<file path="src/rtl/jtcop_pkg.sv">
// rtl/jtcop_pkg.sv - shared constants and Sly Spy preset table for the bank mapper
package jtcop_pkg;

    localparam int CODE_W   = 3;

    localparam int CH_BMODE = 0;
    localparam int CH_BSFT  = 1;
    localparam int CH_BMAP  = 2;
    localparam int CH_FMODE = 3;
    localparam int CH_FSFT  = 4;
    localparam int CH_FMAP  = 5;

    // Returns the table code (channel+1, or 0 for no select) for {page, region}
    function automatic int preset_code(int page, int region);
        int ch;
        ch = -1;
        case (page)
            0: case (region)
                0: ch = CH_BMODE;
                1: ch = CH_BSFT;
                3: ch = CH_BMAP;
                4: ch = CH_FMODE;
                6: ch = CH_FSFT;
                7: ch = CH_FMAP;
                default: ch = -1;
            endcase
            1: case (region)
                4: ch = CH_FMAP;
                6: ch = CH_BMAP;
                default: ch = -1;
            endcase
            2: case (region)
                0: ch = CH_BMAP;
                1: ch = CH_FMAP;
                7: ch = CH_FMAP;
                default: ch = -1;
            endcase
            3: case (region)
                0: ch = CH_FMAP;
                4: ch = CH_BMAP;
                default: ch = -1;
            endcase
            default: ch = -1;
        endcase
        return ch + 1;
    endfunction

endpackage

</file>
<file path="src/rtl/jtcop_bankmap_if.sv">
// rtl/jtcop_bankmap_if.sv - CPU window, table programming and select outputs of the bank mapper
interface jtcop_bankmap_if #(
    parameter int SELW = 2,
    parameter int RGW  = 3,
    parameter int NCH  = 6,
    parameter int CODW = 3
);
    logic                 win_cs;
    logic                 ASn;
    logic                 RnW;
    logic [RGW-1:0]       rgn;
    logic                 prog_en;
    logic                 prog_we;
    logic [SELW+RGW-1:0]  prog_addr;
    logic [CODW-1:0]      prog_data;
    logic [NCH-1:0]       ch_cs;
    logic                 any_cs;
    logic [SELW-1:0]      mapsel;
    logic [SELW-1:0]      cnt;

    modport master (
        output win_cs, ASn, RnW, rgn, prog_en, prog_we, prog_addr, prog_data,
        input  ch_cs, any_cs, mapsel, cnt
    );

    modport slave (
        input  win_cs, ASn, RnW, rgn, prog_en, prog_we, prog_addr, prog_data,
        output ch_cs, any_cs, mapsel, cnt
    );
endinterface

</file>
<file path="src/rtl/jtcop_bankmap_cnt.sv">
// rtl/jtcop_bankmap_cnt.sv - protection counter with edge detect and per-bus-cycle page latch
module jtcop_bankmap_cnt #(
    parameter int SELW = 2,
    parameter int WRAP = 1
) (
    input  logic            rst,
    input  logic            clk,
    input  logic            ASn,
    input  logic            up,
    input  logic            clr,
    output logic [SELW-1:0] cnt,
    output logic [SELW-1:0] mapsel
);
    localparam logic [SELW-1:0] CNT_MAX = '1;

    logic upl, clrl;
    logic up_re, clr_re;

    assign up_re  = up  & ~upl;
    assign clr_re = clr & ~clrl;

    always_ff @(posedge clk or posedge rst) begin
        if (rst) begin
            upl    <= 1'b0;
            clrl   <= 1'b0;
            cnt    <= '0;
            mapsel <= '0;
        end else begin
            upl  <= up;
            clrl <= clr;
            if (clr_re) begin
                cnt <= '0;
            end else if (up_re) begin
                if (WRAP != 0 || cnt != CNT_MAX)
                    cnt <= cnt + SELW'(1);
            end
            // Page only moves between bus cycles so a count never retargets its own access
            if (ASn)
                mapsel <= cnt;
        end
    end
endmodule

</file>
<file path="src/rtl/jtcop_bankmap.sv">
// rtl/jtcop_bankmap.sv - table-driven chip-select remapper for the scrambled tilemap window
module jtcop_bankmap
    import jtcop_pkg::*;
#(
    parameter int SELW    = 2,
    parameter int RGW     = 3,
    parameter int NCH     = 6,
    parameter int CODW    = CODE_W,
    parameter int UP_RGN  = 2,
    parameter int CLR_RGN = 5,
    parameter int WRAP    = 1,
    parameter int PRESET  = 1
) (
    input  logic            rst,
    input  logic            clk,
    jtcop_bankmap_if.slave  bus
);
    localparam int MAPS = 1 << SELW;
    localparam int NENT = MAPS << RGW;
    localparam int RMSK = (1 << RGW) - 1;

    logic [CODW-1:0] tbl [NENT];
    logic [CODW-1:0] entry;
    logic            up, clr, act;
    logic [NCH-1:0]  ch;
    logic [SELW-1:0] cnt_q, mapsel_q;

    assign up  = ~bus.ASn & bus.win_cs &  bus.RnW & (bus.rgn == RGW'(UP_RGN));
    assign clr = ~bus.ASn & bus.win_cs & ~bus.RnW & (bus.rgn == RGW'(CLR_RGN));

    jtcop_bankmap_cnt #(
        .SELW (SELW),
        .WRAP (WRAP)
    ) u_cnt (
        .rst    (rst),
        .clk    (clk),
        .ASn    (bus.ASn),
        .up     (up),
        .clr    (clr),
        .cnt    (cnt_q),
        .mapsel (mapsel_q)
    );

    always_ff @(posedge clk or posedge rst) begin
        if (rst) begin
            for (int i = 0; i < NENT; i++)
                tbl[i] <= (PRESET != 0) ? CODW'(preset_code(i >> RGW, i & RMSK)) : '0;
        end else if (bus.prog_en && bus.prog_we) begin
            tbl[bus.prog_addr] <= bus.prog_data;
        end
    end

    assign entry = tbl[{mapsel_q, bus.rgn}];
    // rst gates the outputs directly so they drop mid-cycle, not at the next edge
    assign act   = ~rst & ~bus.ASn & bus.win_cs & ~bus.prog_en;

    always_comb begin
        ch = '0;
        for (int k = 0; k < NCH; k++)
            ch[k] = act && (entry == CODW'(k + 1));
    end

    assign bus.ch_cs  = ch;
    assign bus.any_cs = |ch;
    assign bus.cnt    = cnt_q;
    assign bus.mapsel = mapsel_q;
endmodule

</file>
<file path="src/flat_wrapper.sv">
// flat-port wrapper written by rule: the top's interface ports become plain ports
module jtcop_bankmap_flat import jtcop_pkg::*;
#(
    parameter int SELW    = 2,
    parameter int RGW     = 3,
    parameter int NCH     = 6,
    parameter int CODW    = CODE_W,
    parameter int UP_RGN  = 2,
    parameter int CLR_RGN = 5,
    parameter int WRAP    = 1,
    parameter int PRESET  = 1
)
  (rst, clk, bus_win_cs, bus_ASn, bus_RnW, bus_rgn, bus_prog_en, bus_prog_we, bus_prog_addr, bus_prog_data, bus_ch_cs, bus_any_cs, bus_mapsel, bus_cnt);
  jtcop_bankmap_if #(.SELW(SELW), .RGW(RGW), .NCH(NCH), .CODW(CODW)) bus_i ();
  input  logic rst;
  input  logic clk;
  input wire logic [$bits(bus_i.win_cs)-1:0] bus_win_cs;
  input wire logic [$bits(bus_i.ASn)-1:0] bus_ASn;
  input wire logic [$bits(bus_i.RnW)-1:0] bus_RnW;
  input wire logic [$bits(bus_i.rgn)-1:0] bus_rgn;
  input wire logic [$bits(bus_i.prog_en)-1:0] bus_prog_en;
  input wire logic [$bits(bus_i.prog_we)-1:0] bus_prog_we;
  input wire logic [$bits(bus_i.prog_addr)-1:0] bus_prog_addr;
  input wire logic [$bits(bus_i.prog_data)-1:0] bus_prog_data;
  output wire logic [$bits(bus_i.ch_cs)-1:0] bus_ch_cs;
  output wire logic [$bits(bus_i.any_cs)-1:0] bus_any_cs;
  output wire logic [$bits(bus_i.mapsel)-1:0] bus_mapsel;
  output wire logic [$bits(bus_i.cnt)-1:0] bus_cnt;
  assign bus_i.win_cs = bus_win_cs;
  assign bus_i.ASn = bus_ASn;
  assign bus_i.RnW = bus_RnW;
  assign bus_i.rgn = bus_rgn;
  assign bus_i.prog_en = bus_prog_en;
  assign bus_i.prog_we = bus_prog_we;
  assign bus_i.prog_addr = bus_prog_addr;
  assign bus_i.prog_data = bus_prog_data;
  assign bus_ch_cs = bus_i.ch_cs;
  assign bus_any_cs = bus_i.any_cs;
  assign bus_mapsel = bus_i.mapsel;
  assign bus_cnt = bus_i.cnt;
  jtcop_bankmap #(.SELW(SELW), .RGW(RGW), .NCH(NCH), .CODW(CODW), .UP_RGN(UP_RGN), .CLR_RGN(CLR_RGN), .WRAP(WRAP), .PRESET(PRESET)) u_core (.rst(rst), .clk(clk), .bus(bus_i));
endmodule
</file>
<file path="config.mk">
export PLATFORM = asap7
export DESIGN_NAME = jtcop_bankmap_flat
export DESIGN_NICKNAME = d
export VERILOG_FILES = /design/src/rtl/jtcop_pkg.sv /design/src/rtl/jtcop_bankmap_if.sv /design/src/rtl/jtcop_bankmap_cnt.sv /design/src/rtl/jtcop_bankmap.sv /design/src/flat_wrapper.sv
export SDC_FILE = /design/constraint.sdc
export NUM_CORES = 1
export LEC_CHECK = 0
export BUFFER_PORTS_ARGS = -buffer_cell BUFx4_ASAP7_75t_R
export CAP_MARGIN = 20
export CORE_UTILIZATION = 50
export CORNER = WC
export CTS_CLUSTER_SIZE = 10
export DETAILED_ROUTE_END_ITERATION = 16
export GPL_TIMING_DRIVEN = 0
export PLACE_DENSITY_LB_ADDON = 0.1
export SLEW_MARGIN = 20
export SYNTH_ARGS = -nofsm -noshare
export SYNTH_HDL_FRONTEND = slang
export SYNTH_SLANG_ARGS = --single-unit
export TNS_END_PERCENT = 1
</file>
<file path="constraint.sdc">
# times in ps, capacitances in fF
create_clock -name clk -period 827 [get_ports clk]
set_input_delay 124.05 -clock clk [delete_from_list [all_inputs] [get_ports clk]]
set_output_delay 124.05 -clock clk [all_outputs]
set_load 2 [all_outputs]
</file>
* Word-level counts from Yosys, hierarchy flattened
Index checks and enable logic that the tools add are counted.
** Word-level totals
- Register bits :: 102
- Input bits :: 18
- Output and inout port bits :: 11
- Logic and storage cells :: 84
** Operators by class
- $add $sub $neg :: 1
- Magnitude comparators :: 3
- Equality and inequality tests :: 8
- Mux-type cells :: 8
- Bitwise gates (word level) :: 18
- Reductions and logical operators :: 10
** Operators by type and width (number)
- $bwmux 96 :: 1
- $bmux 3 s5 :: 1
- $demux 3 s5 :: 1
- $eq 3x3->1 const B :: 4
- $ge 6x6->1 const B :: 2
- $not 5->6 :: 2
- $and 1x1->1 :: 10
- $eq 3x2->1 const B :: 3
- $mux 3 :: 3
- $logic_and 1x1->1 :: 8
- $lt 6x1->1 const B :: 1
- $not 1->1 :: 6
- $reduce_or 6->1 :: 1
- $mux 2 :: 2
- $eq 3x1->1 const B :: 1
- $add 2x1->2 const B :: 1
- $reduce_bool 2->1 :: 1

* Depth between registers and ports, before layout
Gate-level depths: netlist of the first run.
- Word-level depth :: 7
- Gate-level depth with buffers :: 10
- Mapped depth without buffers :: 7

* By module
Synthesis of the first run repeated with hierarchy kept, for this count alone.
** Second synthesis, totals
- Cell total of the unflattened synthesis :: 607
- Area total of the unflattened synthesis :: 84.083 um^2
** Modules (own cells, without submodules)
- jtcop_bankmap :: instances 1, cells an instance 584, area an instance 80.234 um^2, seq. area each 36.392 um^2
- jtcop_bankmap_cnt :: instances 1, cells an instance 23, area an instance 3.849 um^2, seq. area each 2.274 um^2

* Worst setup path after synthesis of the first run
Ideal clock, no wire load.
- Path kind :: input to output
- From :: input bus_rgn[0]
- To :: output bus_any_cs
- Arrival time :: 488.2 ps
- Required time :: 703.0 ps
- Setup slack :: 214.8 ps
- Stages on the path :: 8
- Path buffers :: 1
- Cell sequence :: BUFx3 -> INVx2 -> AND2x2 -> AO33x2 -> OA21x2 -> OR4x1 -> OA211x2 -> AO21x2
** On the way
- Longest elaborated chain between the ends :: 7
- Elaborated cells on any way between the ends :: 17
- Those cells by class :: eq/ne: 6; mux: 3; bitwise: 1; reduce/logical: 7
** RTL lines
- start: declaration :: RTL line flat_wrapper.sv:20 : input wire logic [$bits(bus_i.rgn)-1:0] bus_rgn;
- $not 5->6 (not written as such) * :: RTL line jtcop_bankmap.sv:53 : assign entry = tbl[{mapsel_q, bus.rgn}];
- $bmux 3 s5 * :: RTL line jtcop_bankmap.sv:53
- $mux 3 (not written as such) * (2 in a row) :: RTL line jtcop_bankmap.sv:53
- $eq 3x1->1, or another cell as far along :: RTL line jtcop_bankmap.sv:60 : ch[k] = act && (entry == CODW'(k + 1));
- $logic_and 1x1->1 :: RTL line jtcop_bankmap.sv:60
- $reduce_or 6->1 * :: RTL line jtcop_bankmap.sv:64 : assign bus.any_cs = |ch;
- end: declaration :: RTL line flat_wrapper.sv:26 : output wire logic [$bits(bus_i.any_cs)-1:0] bus_any_cs;
Mark *: on every way between the ends. The rest lies on a longest branch, timed or not. The select of a mux whose other input is x is not followed.

* Worst setup path after layout of the first run
- From :: input bus_rgn[2]
- To :: output bus_any_cs
Same word-level chain as after synthesis.

==> results of run 1 <==
final cells by class:
| class | instances | share of cell area [%] |
|---|---|---|
| multi-input cells | 405 | 40.4 |
| clock buffers | 10 | 1.16 |
| tie cells | 102 | 4.62 |
| repair buffers | 28 | 3.75 |
| well taps | 94 | 2.84 |
| plain buffers | 41 | 3.75 |
| inverters | 50 | 2.37 |
| flip-flops and latches | 102 | 40.0 |
| clock inverters | 6 | 1.07 |
how the worst max path moves through the flow:
stage / start / end / slack, ps / cells past startpoint
2_1_floorplan: rst / u_core.tbl[10] / 21 / 1
3_3_place_gp: rst / u_core.tbl[59] / -192 / 2
3_5_place_dp: bus_rgn[2] / bus_any_cs / 92 / 9
4_1_cts: bus_rgn[2] / bus_any_cs / 92 / 9
5_1_grt: bus_rgn[2] / bus_any_cs / 81 / 9
6_report: bus_rgn[2] / bus_any_cs / 87 / 9
per-stage QoR:
step	std cells	total power [W]	setup WS, ps	hold WS [ps]	cell area (sq um)
after floorplan	700	0.000203	20.7	84.1	88.0
after global placement	818	0.000216	-192	86.7	93.2
after detailed placement	822	0.000217	91.7	88.7	94.4
after CTS	838	0.000281	92.0	39.1	96.5
after global routing	838	0.000289	80.8	34.1	96.5
final	838	0.000280	87.4	41.5	96.5
cells in the mapped netlist:
cell type,instances
AND2x2_ASAP7_75t_R,14
BUFx2_ASAP7_75t_R,32
AND3x1_ASAP7_75t_R,6
OR2x2_ASAP7_75t_R,12
DFFASRHQNx1_ASAP7_75t_R,102
AO33x2_ASAP7_75t_R,12
AOI211x1_ASAP7_75t_R,2
BUFx4f_ASAP7_75t_R,1
AND5x1_ASAP7_75t_R,2
OR4x1_ASAP7_75t_R,8
XNOR2x2_ASAP7_75t_R,1
INVx4_ASAP7_75t_R,1
AND4x1_ASAP7_75t_R,1
AO21x1_ASAP7_75t_R,13
NOR3x1_ASAP7_75t_R,1
OR3x1_ASAP7_75t_R,27
OA211x2_ASAP7_75t_R,22
NAND2x1_ASAP7_75t_R,161
AOI21x1_ASAP7_75t_R,2
BUFx3_ASAP7_75t_R,4
TIEHIx1_ASAP7_75t_R,1
AO21x2_ASAP7_75t_R,1
AO32x1_ASAP7_75t_R,3
BUFx6f_ASAP7_75t_R,2
BUFx12f_ASAP7_75t_R,2
NOR2x1_ASAP7_75t_R,10
OA21x2_ASAP7_75t_R,107
INVx2_ASAP7_75t_R,1
INVx1_ASAP7_75t_R,48
power groups by stage:
stage | Clock [W] | Combinational, W | Sequential, W
floorplan | 0 | 0.0000646 | 0.000138
global placement | 0 | 0.0000751 | 0.000140
detailed placement | 0 | 0.0000775 | 0.000139
CTS | 0.0000665 | 0.0000779 | 0.000136
global route | 0.0000698 | 0.0000821 | 0.000137
finish | 0.0000657 | 0.0000783 | 0.000136
routing by layer:
layer	global-route usage (%)	vias to the layer above
M7	0	-
M6	0	0
M5	1.77	0
M4	2.63	15
M3	20.8	400
M2	26.5	3447
M1	-	2172
kinds of logic after synthesis:
kind of cell	Yosys count	share of synthesized area, %
AOI/OAI and AO/OA	162	20.8
xor gates and xnor gates	1	0.192
buffers and inverters	91	7.01
DFF	102	46.3
other	1	0.0523
and+or+nand+nor	242	25.6
sequential cells by signal, indices dropped and copies added, names as in the netlist:
signal,flops
u_core.u_cnt.mapsel,2
u_core.u_cnt.cnt,2
u_core.tbl,96
u_core.u_cnt.clrl,1
u_core.u_cnt.upl,1
worst max-delay path, stage by stage:
cell and delay [ps]:
BUFx4_ASAP7_75t_R 30, BUFx2_ASAP7_75t_R 47, NOR2x1_ASAP7_75t_R 67, AO33x2_ASAP7_75t_R 87, OA21x2_ASAP7_75t_R 39, OR4x1_ASAP7_75t_R 74, OA211x2_ASAP7_75t_R 63, AO21x2_ASAP7_75t_R 39
BUFx4_ASAP7_75t_R 42
==> results by stage, run 1 <==
Clock network:
- In this run, CTS created clock tree buffers numbering 9.
- The maximum level of the CTS H-tree is 3.
- Counting along the longest clock path gives a buffer depth of 2.
- The clock tree root driver cell is BUFx4_ASAP7_75t_R.
- The clock net in this run drives a total of 102 sinks.
- TritonCTS built the clock tree.
- The count of buffers added by post-CTS timing repair for setup is 0.
- The clock-pin slew of the registers on the worst-case setup and hold paths is 46 ps.
- The number of buffers inserted for hold repair after clock tree synthesis is 0.
- The later pin in the worst-skew pair is clocked with a latency of 99 ps.
- Gates resized during post-CTS repair numbered 0.

Power:
- The switching component of the power is 0.0000907 W.
- The power per unit of standard cell area is around 2900 nW/um^2.
- In this run switching power makes up between 30% and 40% of total power.
- The largest voltage drop on the vdd net is around 1.0 mV.
- The leakage power is 934 nW.
- The internal power of the cells totals 0.000189 W.
- The portion of total power attributed to combinational logic is ~28%.
- Sequential cells account for between 40% and 50% of the total power.
- The clock group share of total power is 23.4%.

Floorplan:
- For this configuration, the core starts out at a cell density of between 50% and 60%.
- The core region area is 163 sq um.
- The floorplan step set the die height to 14.9 microns.
- The number of rows in the core area is 47.
- The die footprint is 223 sq um.
- The I/O pin count is 29.
- The horizontal extent of the die is 14.9 microns.

Routing:
- The M4 wire length is 203 microns.
- The per-cell via count in the routed design is 7.20.
- Summed over all layers, the routed wires come to 1900 microns.
- The first-pass detailed-route iteration total is 4.
- For this block, the via count after detailed routing is 6034.
- The routed length on M3 is just over 900 microns.
- In the final routing, the length of wire on M2 measures 752 microns.
- After detailed routing, the average wire length per cell comes to approximately 2.3 microns.
- The number of nets with antenna violations after routing is 0.
- In this run the top signal layer used is M5.
- The violation count after the first detailed-routing iteration is 184.
- In the routed design, unresolved DRC markers number 0.

Setup path:
- At the worst endpoint, the required time is 703 ps.
- In this run the worst path has a maximum fanout of 10.
- Counting cells, the worst reg-to-reg path comes to 4.
- The startpoint identified for the worst register-to-register timing path is u_core.u_cnt.cnt[0].
- In this run the register-to-register setup slack is 529 ps.
- The sort of element at the start of the critical path is a primary input.
- The endpoint identified for the worst register-to-register timing path is u_core.u_cnt.cnt[1].
- The worst setup path is of the in -> out kind.
- Data on the critical path arrives at its endpoint at 616 ps.
- The kind of end point of the critical path is an output port.

Placement:
- Detailed placement ended at an HPWL of 1380 microns.
- The global placer's final weighted congestion is roughly 0.58.
- The number of buffer cells added on primary ports is 24.

STA:
- Between clock sinks in the finished design, the worst skew comes to 6.98 ps.
- The final critical path time including I/O delays and setup is 740 ps.
- Summed over all failing endpoints, the final setup total negative slack is 0 ps.
- The number of max-slew violations in the final report is 0.
- For the pin with the worst max-slew slack, the measured transition is 134 ps.
- The relative max-transition margin is ~58%.
- The share of the clock period used by the worst path is between 80% and 90%.
- The number of setup violations in the final report is 0.
- The number of endpoints with negative hold slack in the final report was 0.
- Setup repair after global routing left no endpoint under its margin.
- Derived from the worst setup path, the maximum achievable clock frequency is 1.35 GHz.

Final layout:
- The sequential cells in the finished layout cover a total of 38.7 sq um.
- The number of antenna diodes is 0.
- Of the cells placed in the final design, the portion with a size suffix greater than 1 is between 30% and 40%.
- The library cell used most frequently in the layout, excluding fill and tap cells, is NAND2x1_ASAP7_75t_R.
- The synthesis-to-layout area growth is 15.5%.
- The area used by multi-input combinational logic is 39.0 sq um.
- The count of fill cells added during filler insertion is 919.
- In the layout the commonest cells are NAND2x1_ASAP7_75t_R, OA21x2_ASAP7_75t_R, DFFASRHQNx1_ASAP7_75t_R, TIEHIx1_ASAP7_75t_R, INVx1_ASAP7_75t_R.
- The utilization of the core after routing is 59.2%.
- For this run, the post-layout net count is 757.

Min path:
- The tightest min-delay check is of the in -> async type.

Synth:
- The biggest area contributor in the post-synthesis netlist is DFFASRHQNx1_ASAP7_75t_R.
- The synthesized cell area is 83.6 sq um.
- The synthesis-stage register bit count is 102.
- Of the post-synthesis cell area, the dominant cell type holds between 40% and 50%.
- Sequential cells were found to cover 46.3% of the synthesized design area.
- The count of synthesis-stage warnings from yosys is 1.
- Synthesis produced a netlist whose cell count is about 600.
- The number of distinct library cells after synthesis is 29.
- The post-synthesis area per instance is 0.140 sq um.
- Sorting the synthesized cells by area gives the leading types as DFFASRHQNx1_ASAP7_75t_R, NAND2x1_ASAP7_75t_R, OA21x2_ASAP7_75t_R.

Global routing:
- The first global-routing pass estimated 2960 microns of wire.
- The via count of the first global-routing pass is ~5.2k.
- The total overflow reported by the global router is 0.
- The total routing usage reported by global routing is 10.6%.
- Entering global routing, the biggest net connects 31 pins.

Outcome:
- The run finished with clean final reports.

Flow run:
- Max-cap violations in this run came to 0.
Power figures use the tool's default switching activity.
==> inputs of run 2 (changes only) <==
--- a/config.mk
+++ b/config.mk
@@ -7,6 +7,7 @@
 export LEC_CHECK = 0
 export BUFFER_PORTS_ARGS = -buffer_cell BUFx4_ASAP7_75t_R
 export CAP_MARGIN = 20
+export CORE_MARGIN = 2.5
 export CORE_UTILIZATION = 50
 export CORNER = WC
 export CTS_CLUSTER_SIZE = 10
==> constraint.sdc (replaced) <==
# times in ps, capacitances in fF
create_clock -name clk -period 827 [get_ports clk]
set_input_delay 124.05 -clock clk [delete_from_list [all_inputs] [get_ports clk]]
set_output_delay 124.05 -clock clk [all_outputs]
set_load 10 [all_outputs]
==> run 2 against run 1 <==
Combinational power is 5.1% higher. Setup slack got worse by 6.3 ps. Sequential share of layout area up 0.055 points. Final cell count unchanged. Fmax decreased by 0.85%. Hold slack better by 2.2 ps. Core utilization decreased by 0.081 points. Via count rose by 0.73%. Register-to-register slack worse by 9 ps. Clock power grew 7.3%. Clock-buffer cell count is 3 higher. Global-route usage is 3.2 points lower. Critical endpoint unchanged. Largest power group unchanged.
==> results by stage, run 2 (same netlist as run 1, synthesis figures left out) <==
Outcome:
- Status: completed (unchanged).

Flow run:
- The reported max-cap violation count is 0 (unchanged).

Routing:
- The wire length on M2 is 788 microns (was 752 microns).
- The number of nets with antenna violations after routing came to 0 (unchanged).
- The violation count after the first detailed-routing iteration is 146 (was 184).
- The per-cell via count in the routed design is 7.25 (was 7.20).
- The M4 wire length is 210 microns (was 203 microns).
- The via total after detailed routing is 6078 (was 6034).
- The routed wire length is 1960 microns (was 1900 microns).
- The routed length on M3 is 932 microns (was 926 microns).
- The first-pass detailed-route iteration total is 4 (unchanged).
- The per-cell routed wire length came to 2.34 microns (was 2.27 microns).
- The post-route DRC violation count came to 0 (unchanged).

Setup path:
- The sort of element at the start of the critical path is a primary input (unchanged).
- The required time reported for the critical path endpoint was 703 ps (about the same).
- The start point of the critical path is bus_rgn[2] (unchanged).
- The data arrival time of the worst path is 622 ps (was 616 ps).
- Ordered cell list for the critical path: BUFx4 -> BUFx2 -> NOR2x1 -> AO33x2 -> OA21x2 -> OR4x1 -> OA211x2 -> AO21x2 -> BUFx4 (unchanged).
- The kind of end point of the critical path is an output port (unchanged).
- The gate family responsible for the most delay along the worst path is compound AO/OA/AOI/OAI gates (unchanged).
- The cell type of the slowest stage on the worst timing path is AO33x2_ASAP7_75t_R (unchanged).
- The largest fanout on the critical path is 10 (unchanged).
- The worst flop-to-flop path startpoint is u_core.u_cnt.cnt[0] (unchanged).
- The reg2reg setup slack is 520 ps (was 529 ps).
- The most frequent cell on the critical path is BUFx4_ASAP7_75t_R (unchanged).
- The count of buffering cells on the critical path with inverters included is 3 (unchanged).
- The classification of the worst setup path was in -> out (unchanged).
- The largest stage delay on the critical path is 84 ps (was 87 ps).

Global routing:
- The via count of the first global-routing pass is 5361 (was 5246).
- The largest net degree at the start of global routing was 27 (was 31).
- The total routing usage reported by global routing is 7.37% (was 10.6%).
- The global-route wire length before repair was 3010 microns (was 2960 microns).
- The total overflow reported by the global router was 0 (unchanged).

Min path:
- The path type of the worst min-delay path was in -> async (unchanged).

Floorplan:
- The initial core utilization is 51.2% (unchanged).
- The vertical die dimension is 17.9 microns (was 14.9 microns).
- The I/O pin count is 29 (unchanged).
- The core region area is 163 sq um (unchanged).
- The horizontal extent of the die came to 17.9 microns (was 14.9 microns).
- The number of rows in the core area came to 47 (unchanged).
- The die footprint is 321 sq um (was 223 sq um).

Power:
- The relative contribution of sequential cells to total power is 47.2% (was 48.6%).
- The fraction of power spent switching nets is 31.4% (was 32.3%).
- The clock group share of total power is 24.3% (was 23.4%).
- The switching component of the power was 0.0000909 W (was 0.0000907 W).
- The cell internal power dissipation is 0.000198 W (was 0.000189 W).
- The power per unit of standard cell area is 3000 nW/um^2 (was 2900 nW/um^2).
- The portion of total power attributed to combinational logic is 28.4% (was 27.9%).
- The leakage power is 941 nW (was 934 nW).
- The largest voltage drop on the vdd net was 0.892 mV (was 1.02 mV).

Final layout:
- The utilization of the core after routing came to 59.1% (was 59.2%).
- The final net count is 757 (unchanged).
- The most common cell after layout, fill and taps aside was NAND2x1_ASAP7_75t_R (unchanged).
- The number of flip-flops under the largest register name is 96 (unchanged).
- The cell area after layout came to 96.4 sq um (was 96.5 sq um).
- The filler-free cell count of the finished design is 838 (unchanged).
- The number of antenna diodes is 0 (unchanged).
- The register with the most flip-flops is u_core.tbl (unchanged).
- Top library cells by usage in the layout, fill and taps aside: NAND2x1_ASAP7_75t_R, OA21x2_ASAP7_75t_R, DFFASRHQNx1_ASAP7_75t_R, TIEHIx1_ASAP7_75t_R, INVx1_ASAP7_75t_R (unchanged).
- The synthesis-to-layout area growth is 15.4% (was 15.5%).
- The fraction of layout cells with a size suffix above 1 is 34.5% (unchanged).
- Regs by FF count: u_core.tbl: 96 flops, u_core.u_cnt.cnt: 2 flops, u_core.u_cnt.mapsel: 2 flops (unchanged).

STA:
- The relative max-transition margin is 61.0% (was 58.1%).
- RSZ-0062 raised after global routing: false (unchanged).
- The number of endpoints with negative hold slack in the final report is 0 (unchanged).
- The number of setup violations in the final report is 0 (unchanged).
- The number of max-slew violations in the final report is 0 (unchanged).
- The transition at the pin with the smallest max-transition slack came to 125 ps (was 134 ps).
- The final critical path time including I/O delays and setup is 746 ps (was 740 ps).
- The worst-case clock skew is 6.02 ps (was 6.98 ps).
- The fmax was 1.34 GHz (was 1.35 GHz).
- The worst hold margin is 43.7 ps (was 41.5 ps).
- The setup slack after layout was 81.0 ps (was 87.4 ps).
- The share of the clock period used by the worst path is 90.2% (was 89.4%).

Clock network:
- The number of buffers created by CTS came to 9 (unchanged).
- The clock tree root driver cell is BUFx4_ASAP7_75t_R (unchanged).
- The count of instances resized after the clock tree is built came to 0 (unchanged).
- The CTS tree is built (unchanged).
- The number of buffers inserted for hold repair after clock tree synthesis is 0 (unchanged).
- The clock tree buffer depth was 2 (unchanged).
- The number of sinks on the clock net came to 102 (unchanged).
- The clock-pin slew of the registers on the worst-case setup and hold paths is 45 ps (was 46 ps).
- The maximum level of the CTS H-tree is 3 (unchanged).
- The clock latency on the worst-skew pair came to 98 ps (was 99 ps).
- The count of buffers added by post-CTS timing repair for setup is 0 (unchanged).

Placement:
- The post-placement cell count is 822 (unchanged).
- The global placer's final weighted congestion is 0.567 (was 0.577).
- The cell area after placement is 94.4 sq um (about the same).
- The detailed-placement wirelength estimate is 1430 microns (was 1380 microns).
- The number of buffer cells added on primary ports is 24 (unchanged).
- The worst slack after detailed placement is 83.7 ps (was 91.7 ps).
run 2: worst reg2reg max path: stages, from the launching register on:
cell,delay [ps]
DFFASRHQNx1_ASAP7_75t_R,108
INVx1_ASAP7_75t_R,37
AND3x1_ASAP7_75t_R,54
XNOR2x2_ASAP7_75t_R,60
AOI21x1_ASAP7_75t_R,20
run 2: power groups by stage:
stage	sequential (W)	combinational, W	clock [W]
floorplan	0.000138	0.0000682	0
finish	0.000137	0.0000823	0.0000705
global placement	0.000140	0.0000789	0
global route	0.000138	0.0000858	0.0000748
CTS	0.000137	0.0000818	0.0000709
detailed placement	0.000140	0.0000814	0
run 2: final cells by class:
class | instances | area (sq um)
plain buffers | 41 | 3.62
flip-flops and latches | 102 | 38.7
clock buffers | 13 | 1.71
clock inverters | 3 | 0.262
tie cells | 102 | 4.46
fillers | 880 | 66.7
multi-input cells | 405 | 39.0
inverters | 50 | 2.29
well taps | 94 | 2.74
repair buffers | 28 | 3.67
run 2: worst paths after layout:
kind,endpoint,cells past startpoint
min in group clk,u_core.u_cnt.mapsel[1],3
worst max register to register,u_core.u_cnt.cnt[1],4
worst min-delay path,u_core.u_cnt.upl,2
worst min register to register,u_core.u_cnt.cnt[1],1
max in group asynchronous,u_core.tbl[51],5
worst max-delay path,bus_any_cs,9
run 2: metal layers:
metal  share of wire [%]  GRT usage (%)
M2                    40           18.4
M3                    48           14.2
M4                    11           1.67
M5                   1.4           1.59
M6                     0              0
M7                     0              0
run 2: metrics by stage:
| stage | power [W] | setup TNS [ps] |
|---|---|---|
| after floorplan | 0.000207 | 0 |
| after global placement | 0.000219 | -4501 |
| after detailed placement | 0.000221 | 0 |
| after CTS | 0.000289 | 0 |
| after global routing | 0.000298 | 0 |
| final | 0.000289 | 0 |
==> inputs of run 3 (changes only) <==
--- a/config.mk
+++ b/config.mk
@@ -17,5 +17,7 @@
 export SLEW_MARGIN = 20
 export SYNTH_ARGS = -nofsm -noshare
 export SYNTH_HDL_FRONTEND = slang
+export SYNTH_HIERARCHICAL = 1
+export SYNTH_MINIMUM_KEEP_SIZE = 0
 export SYNTH_SLANG_ARGS = --single-unit
 export TNS_END_PERCENT = 1
==> constraint.sdc (replaced) <==
# times in ps, capacitances in fF
create_clock -name clk -period 620 [get_ports clk]
set_input_delay 93 -clock clk [delete_from_list [all_inputs] [get_ports clk]]
set_output_delay 93 -clock clk [all_outputs]
set_load 10 [all_outputs]
==> run 3 against run 2 <==
The flow now finishes with violations (setup timing). Synthesized cell count is 1.3% higher. Via count rose by 2.0%. Register-to-register slack got worse by 120 ps. Clock-buffer cell count increased by 1. Sequential share of layout area is 0.43 points lower. Clock skew fell by 0.30 ps. Clock power up 20%. Core utilization is 0.39 points higher. Critical path depth down 1. Flip-flop and latch count stayed put. Die area up 0.44%. Combinational power is 53% higher.
==> results by stage, run 3 <==
Outcome:
- Status: finished with violations (was completed).
- The checks that failed: setup timing.

STA:
- The number of endpoints with negative hold slack in the final report is 0 (unchanged).
- The number of max-slew violations in the final report is 0 (unchanged).
- The worst-case clock skew is 5.72 ps (was 6.02 ps).
- RSZ-0062 raised after global routing: true (was false).
- For this run, the top clock speed supported by timing is ~1.5 GHz.
- The number of setup violations in the final report is 7 (was 0).
- The setup slack after layout came to -48.2 ps (was 81.0 ps).
- The worst hold margin was 23.2 ps (was 43.7 ps).
- The transition at the pin with the smallest max-transition slack is 143 ps (was 125 ps).
- The final critical path time including I/O delays and setup is 668 ps.
- The relative max-transition margin came to 55.2% (was 61.0%).
- The share of the clock period used by the worst path is 108%.

Setup path:
- The required time reported for the critical path endpoint is 527 ps (was 703 ps).
- The largest fanout on the critical path is 6 (was 10).
- The kind of end point of the critical path is an output port (unchanged).
- The data arrival time of the worst path came to 575 ps (was 622 ps).
- The sort of element at the start of the critical path is a flop (was primary input).
- The classification of the worst setup path was reg -> out (was in -> out).

Placement:
- The global placer's final weighted congestion came to 0.575 (was 0.567).
- The worst slack after detailed placement was -67.5 ps (was 83.7 ps).
- The detailed-placement wirelength estimate is 1410 microns (was 1430 microns).
- The number of buffer cells added on primary ports is 24 (unchanged).
- The cell area after placement is 94.5 sq um (was 94.4 sq um).

Final layout:
- The most common cell after layout, fill and taps aside is NAND2x1_ASAP7_75t_R (unchanged).
- Top library cells by usage in the layout, fill and taps aside: NAND2x1_ASAP7_75t_R, OA21x2_ASAP7_75t_R, DFFASRHQNx1_ASAP7_75t_R, TIEHIx1_ASAP7_75t_R, INVx1_ASAP7_75t_R (unchanged).
- The register with the most flip-flops is u_core/tbl (was u_core.tbl).
- The cell area after layout was 97.5 sq um (was 96.4 sq um).
- The synthesis-to-layout area growth is 15.9% (was 15.4%).
- The final net count is 776 (was 757).
- Regs by FF count: u_core/tbl: 96 flops, u_core/u_cnt/cnt: 2 flops, u_core/u_cnt/mapsel: 2 flops (was u_core.tbl: 96 flops, u_core.u_cnt.cnt: 2 flops, u_core.u_cnt.mapsel: 2 flops).
- The number of flip-flops under the largest register name was 96 (unchanged).
- The utilization of the core after routing is 59.5% (was 59.1%).
- The fraction of layout cells with a size suffix above 1 is 36.2% (was 34.5%).
- The number of antenna diodes is 0 (unchanged).

Clock network:
- The number of sinks on the clock net is 102 (unchanged).
- The maximum level of the CTS H-tree is 3 (unchanged).
- The clock tree root driver cell is BUFx4_ASAP7_75t_R (unchanged).
- The CTS tree is built (unchanged).
- The clock latency on the worst-skew pair was 96 ps (was 98 ps).
- The number of buffers created by CTS was 9 (unchanged).
- The clock tree buffer depth is 2 (unchanged).
- The clock-pin slew of the registers on the worst-case setup and hold paths is 42 ps (was 45 ps).

Synth:
- The count of synthesis-stage warnings from yosys was 34 (was 1).
- The largest area contributor in the synthesized netlist is DFFASRHQNx1_ASAP7_75t_R (unchanged).
- Most frequent cells after synthesis: NAND2x1_ASAP7_75t_R, DFFASRHQNx1_ASAP7_75t_R, OA21x2_ASAP7_75t_R (was NAND2x1_ASAP7_75t_R, OA21x2_ASAP7_75t_R, DFFASRHQNx1_ASAP7_75t_R).
- The synthesized cell area came to 84.1 sq um (was 83.6 sq um).
- The area fraction of the dominant cell type after synthesis is 46.0% (was 46.3%).
- The main flop type after synthesis is DFFASRHQNx1_ASAP7_75t_R (unchanged).
- The number of distinct library cells after synthesis was 32 (was 29).
- The async set or reset register ratio after synthesis came to 100% (unchanged).
- Top post-synthesis cells by area: DFFASRHQNx1_ASAP7_75t_R, NAND2x1_ASAP7_75t_R, OA21x2_ASAP7_75t_R (unchanged).
- The most used standard cell by instance count after synthesis was NAND2x1_ASAP7_75t_R (unchanged).
- The post-synthesis area per instance is 0.139 sq um (was 0.140 sq um).
- The synthesis-stage register bit count is 102 (unchanged).
- The sequential element share of the synthesized area is 46.0% (was 46.3%).
- The instance count of the mapped netlist came to 607 (was 599).

Routing:
- The per-cell via count in the routed design came to 7.23 (was 7.25).
- The first-pass detailed-route iteration total is 4 (unchanged).
- The routed length on M3 is 957 microns (was 932 microns).
- The M4 wire length is 209 microns (was 210 microns).
- The violation count after the first detailed-routing iteration was 170 (was 146).
- The routed wire length is 1960 microns (about the same).
- The per-cell routed wire length came to 2.28 microns (was 2.34 microns).
- The post-route DRC violation count is 0 (unchanged).
- The wire length on M2 was 752 microns (was 788 microns).
- The number of nets with antenna violations after routing is 0 (unchanged).
- The via total after detailed routing came to 6197 (was 6078).

Floorplan:
- The core region area was 164 sq um (was 163 sq um).
- The initial core utilization is 51.3% (was 51.2%).
- The die footprint is 323 sq um (was 321 sq um).
- The horizontal extent of the die was 18.0 microns (was 17.9 microns).
- The I/O pin count was 29 (unchanged).
- The number of rows in the core area is 47 (unchanged).
- The vertical die dimension came to 18.0 microns (was 17.9 microns).

Global routing:
- The total overflow reported by the global router was 0 (unchanged).
- The largest net degree at the start of global routing was 44 (was 27).
- The global-route wire length before repair came to 2980 microns (was 3010 microns).
- The total routing usage reported by global routing is 7.29% (was 7.37%).
- The via count of the first global-routing pass is 5474 (was 5361).

Min path:
- The path type of the worst min-delay path is in -> async (unchanged).

Power:
- The largest voltage drop on the vdd net is 1.17 mV (was 0.892 mV).
- The overall power consumption is 0.000394 W (was 0.000289 W).
- The leakage power was 969 nW (was 941 nW).
- The power per unit of standard cell area came to 4040 nW/um^2 (was 3000 nW/um^2).

Flow run:
- The reported max-cap violation count is 0 (unchanged).
[run 3: cell count changes after synthesis, sizes merged, moves of 2 or more]
cell	before	now
OA211	22	32
AOI211	2	0
OA21	107	102
NAND2	161	151
NOR2	10	13
AO221	0	2
AO33	12	8
BUF	41	43
INV	50	57
[run 3: layout make-up]
cell class                 count  area [sq um]
fill                         924          66.3
multi-input combinational    403          39.0
sequential                   102          38.7
timing repair buffer          41          4.56
tie                          102          4.46
buffer                        42          3.70
tap                           94          2.74
inverter                      57          2.65
clock buffer                  14          1.52
clock inverter                 2         0.175
[run 3: where the power goes]
| group | switching (W) | internal (W) |
|---|---|---|
| clock | 0.0000496 | 0.0000351 |
| combinational | 0.0000619 | 0.0000634 |
| sequential | 0.0000166 | 0.000166 |
[run 3: critical path, stage by stage, from the launching register on]
cell                     delay [ps]
DFFASRHQNx1_ASAP7_75t_R          98
NAND2x1_ASAP7_75t_R              21
OA211x2_ASAP7_75t_R              55
OR3x1_ASAP7_75t_R                47
AO33x2_ASAP7_75t_R               63
AO221x2_ASAP7_75t_R              73
OR2x2_ASAP7_75t_R                43
AO22x2_ASAP7_75t_R               41
BUFx6f_ASAP7_75t_R               35
[run 3: logic make-up after synthesis]
| group | Yosys count | share of synthesized area [%] |
|---|---|---|
| AOI/OAI and AO/OA | 164 | 20.9 |
| xor gates and xnor gates | 1 | 0.208 |
| buffers and inverters | 100 | 7.56 |
| DFF | 102 | 46.0 |
| other | 2 | 0.104 |
| and+or+nand+nor | 238 | 25.2 |
[run 3: final timing paths]
kind / start / endpoint / slack [ps] / depth (start not counted)
min in group clk: bus_ASn / u_core/u_cnt/mapsel[1] / 35 / 3
min: rst / u_core/tbl[42] / 23 / 2
max in group asynchronous: rst / u_core/tbl[73] / 466 / 3
max: u_core/tbl[3] / bus_any_cs / -48 / 8
max reg2reg: u_core/tbl[28] / u_core/tbl[28] / 397 / 3
min reg2reg: u_core/u_cnt/clrl / u_core/u_cnt/cnt[1] / 100 / 2
[run 3: layer usage]
| metal | GRT usage [%] | vias up | part of all wire (%) |
|---|---|---|---|
| M7 | 0 | - | 0 |
| M6 | 0 | 0 | 0 |
| M5 | 1.74 | 0 | 1.9 |
| M4 | 1.53 | 31 | 11 |
| M3 | 14.7 | 388 | 49 |
| M2 | 17.4 | 3564 | 38 |
| M1 | - | 2214 | - |
[run 3: metrics by stage]
step	cells	TNS [ps]
6_report	857	-219
5_1_grt	857	-359
4_1_cts	851	-232
3_5_place_dp	827	-308
3_3_place_gp	825	-291
2_1_floorplan	707	0
[run 3: timing repair]
action                                  CTS  global route
endpoints found under the setup margin    7             7
resized for setup                        13             0
hold buffers                              0             0
hold endpoints to repair                  0             0
pin swaps                                13             3
setup buffers                             9             6
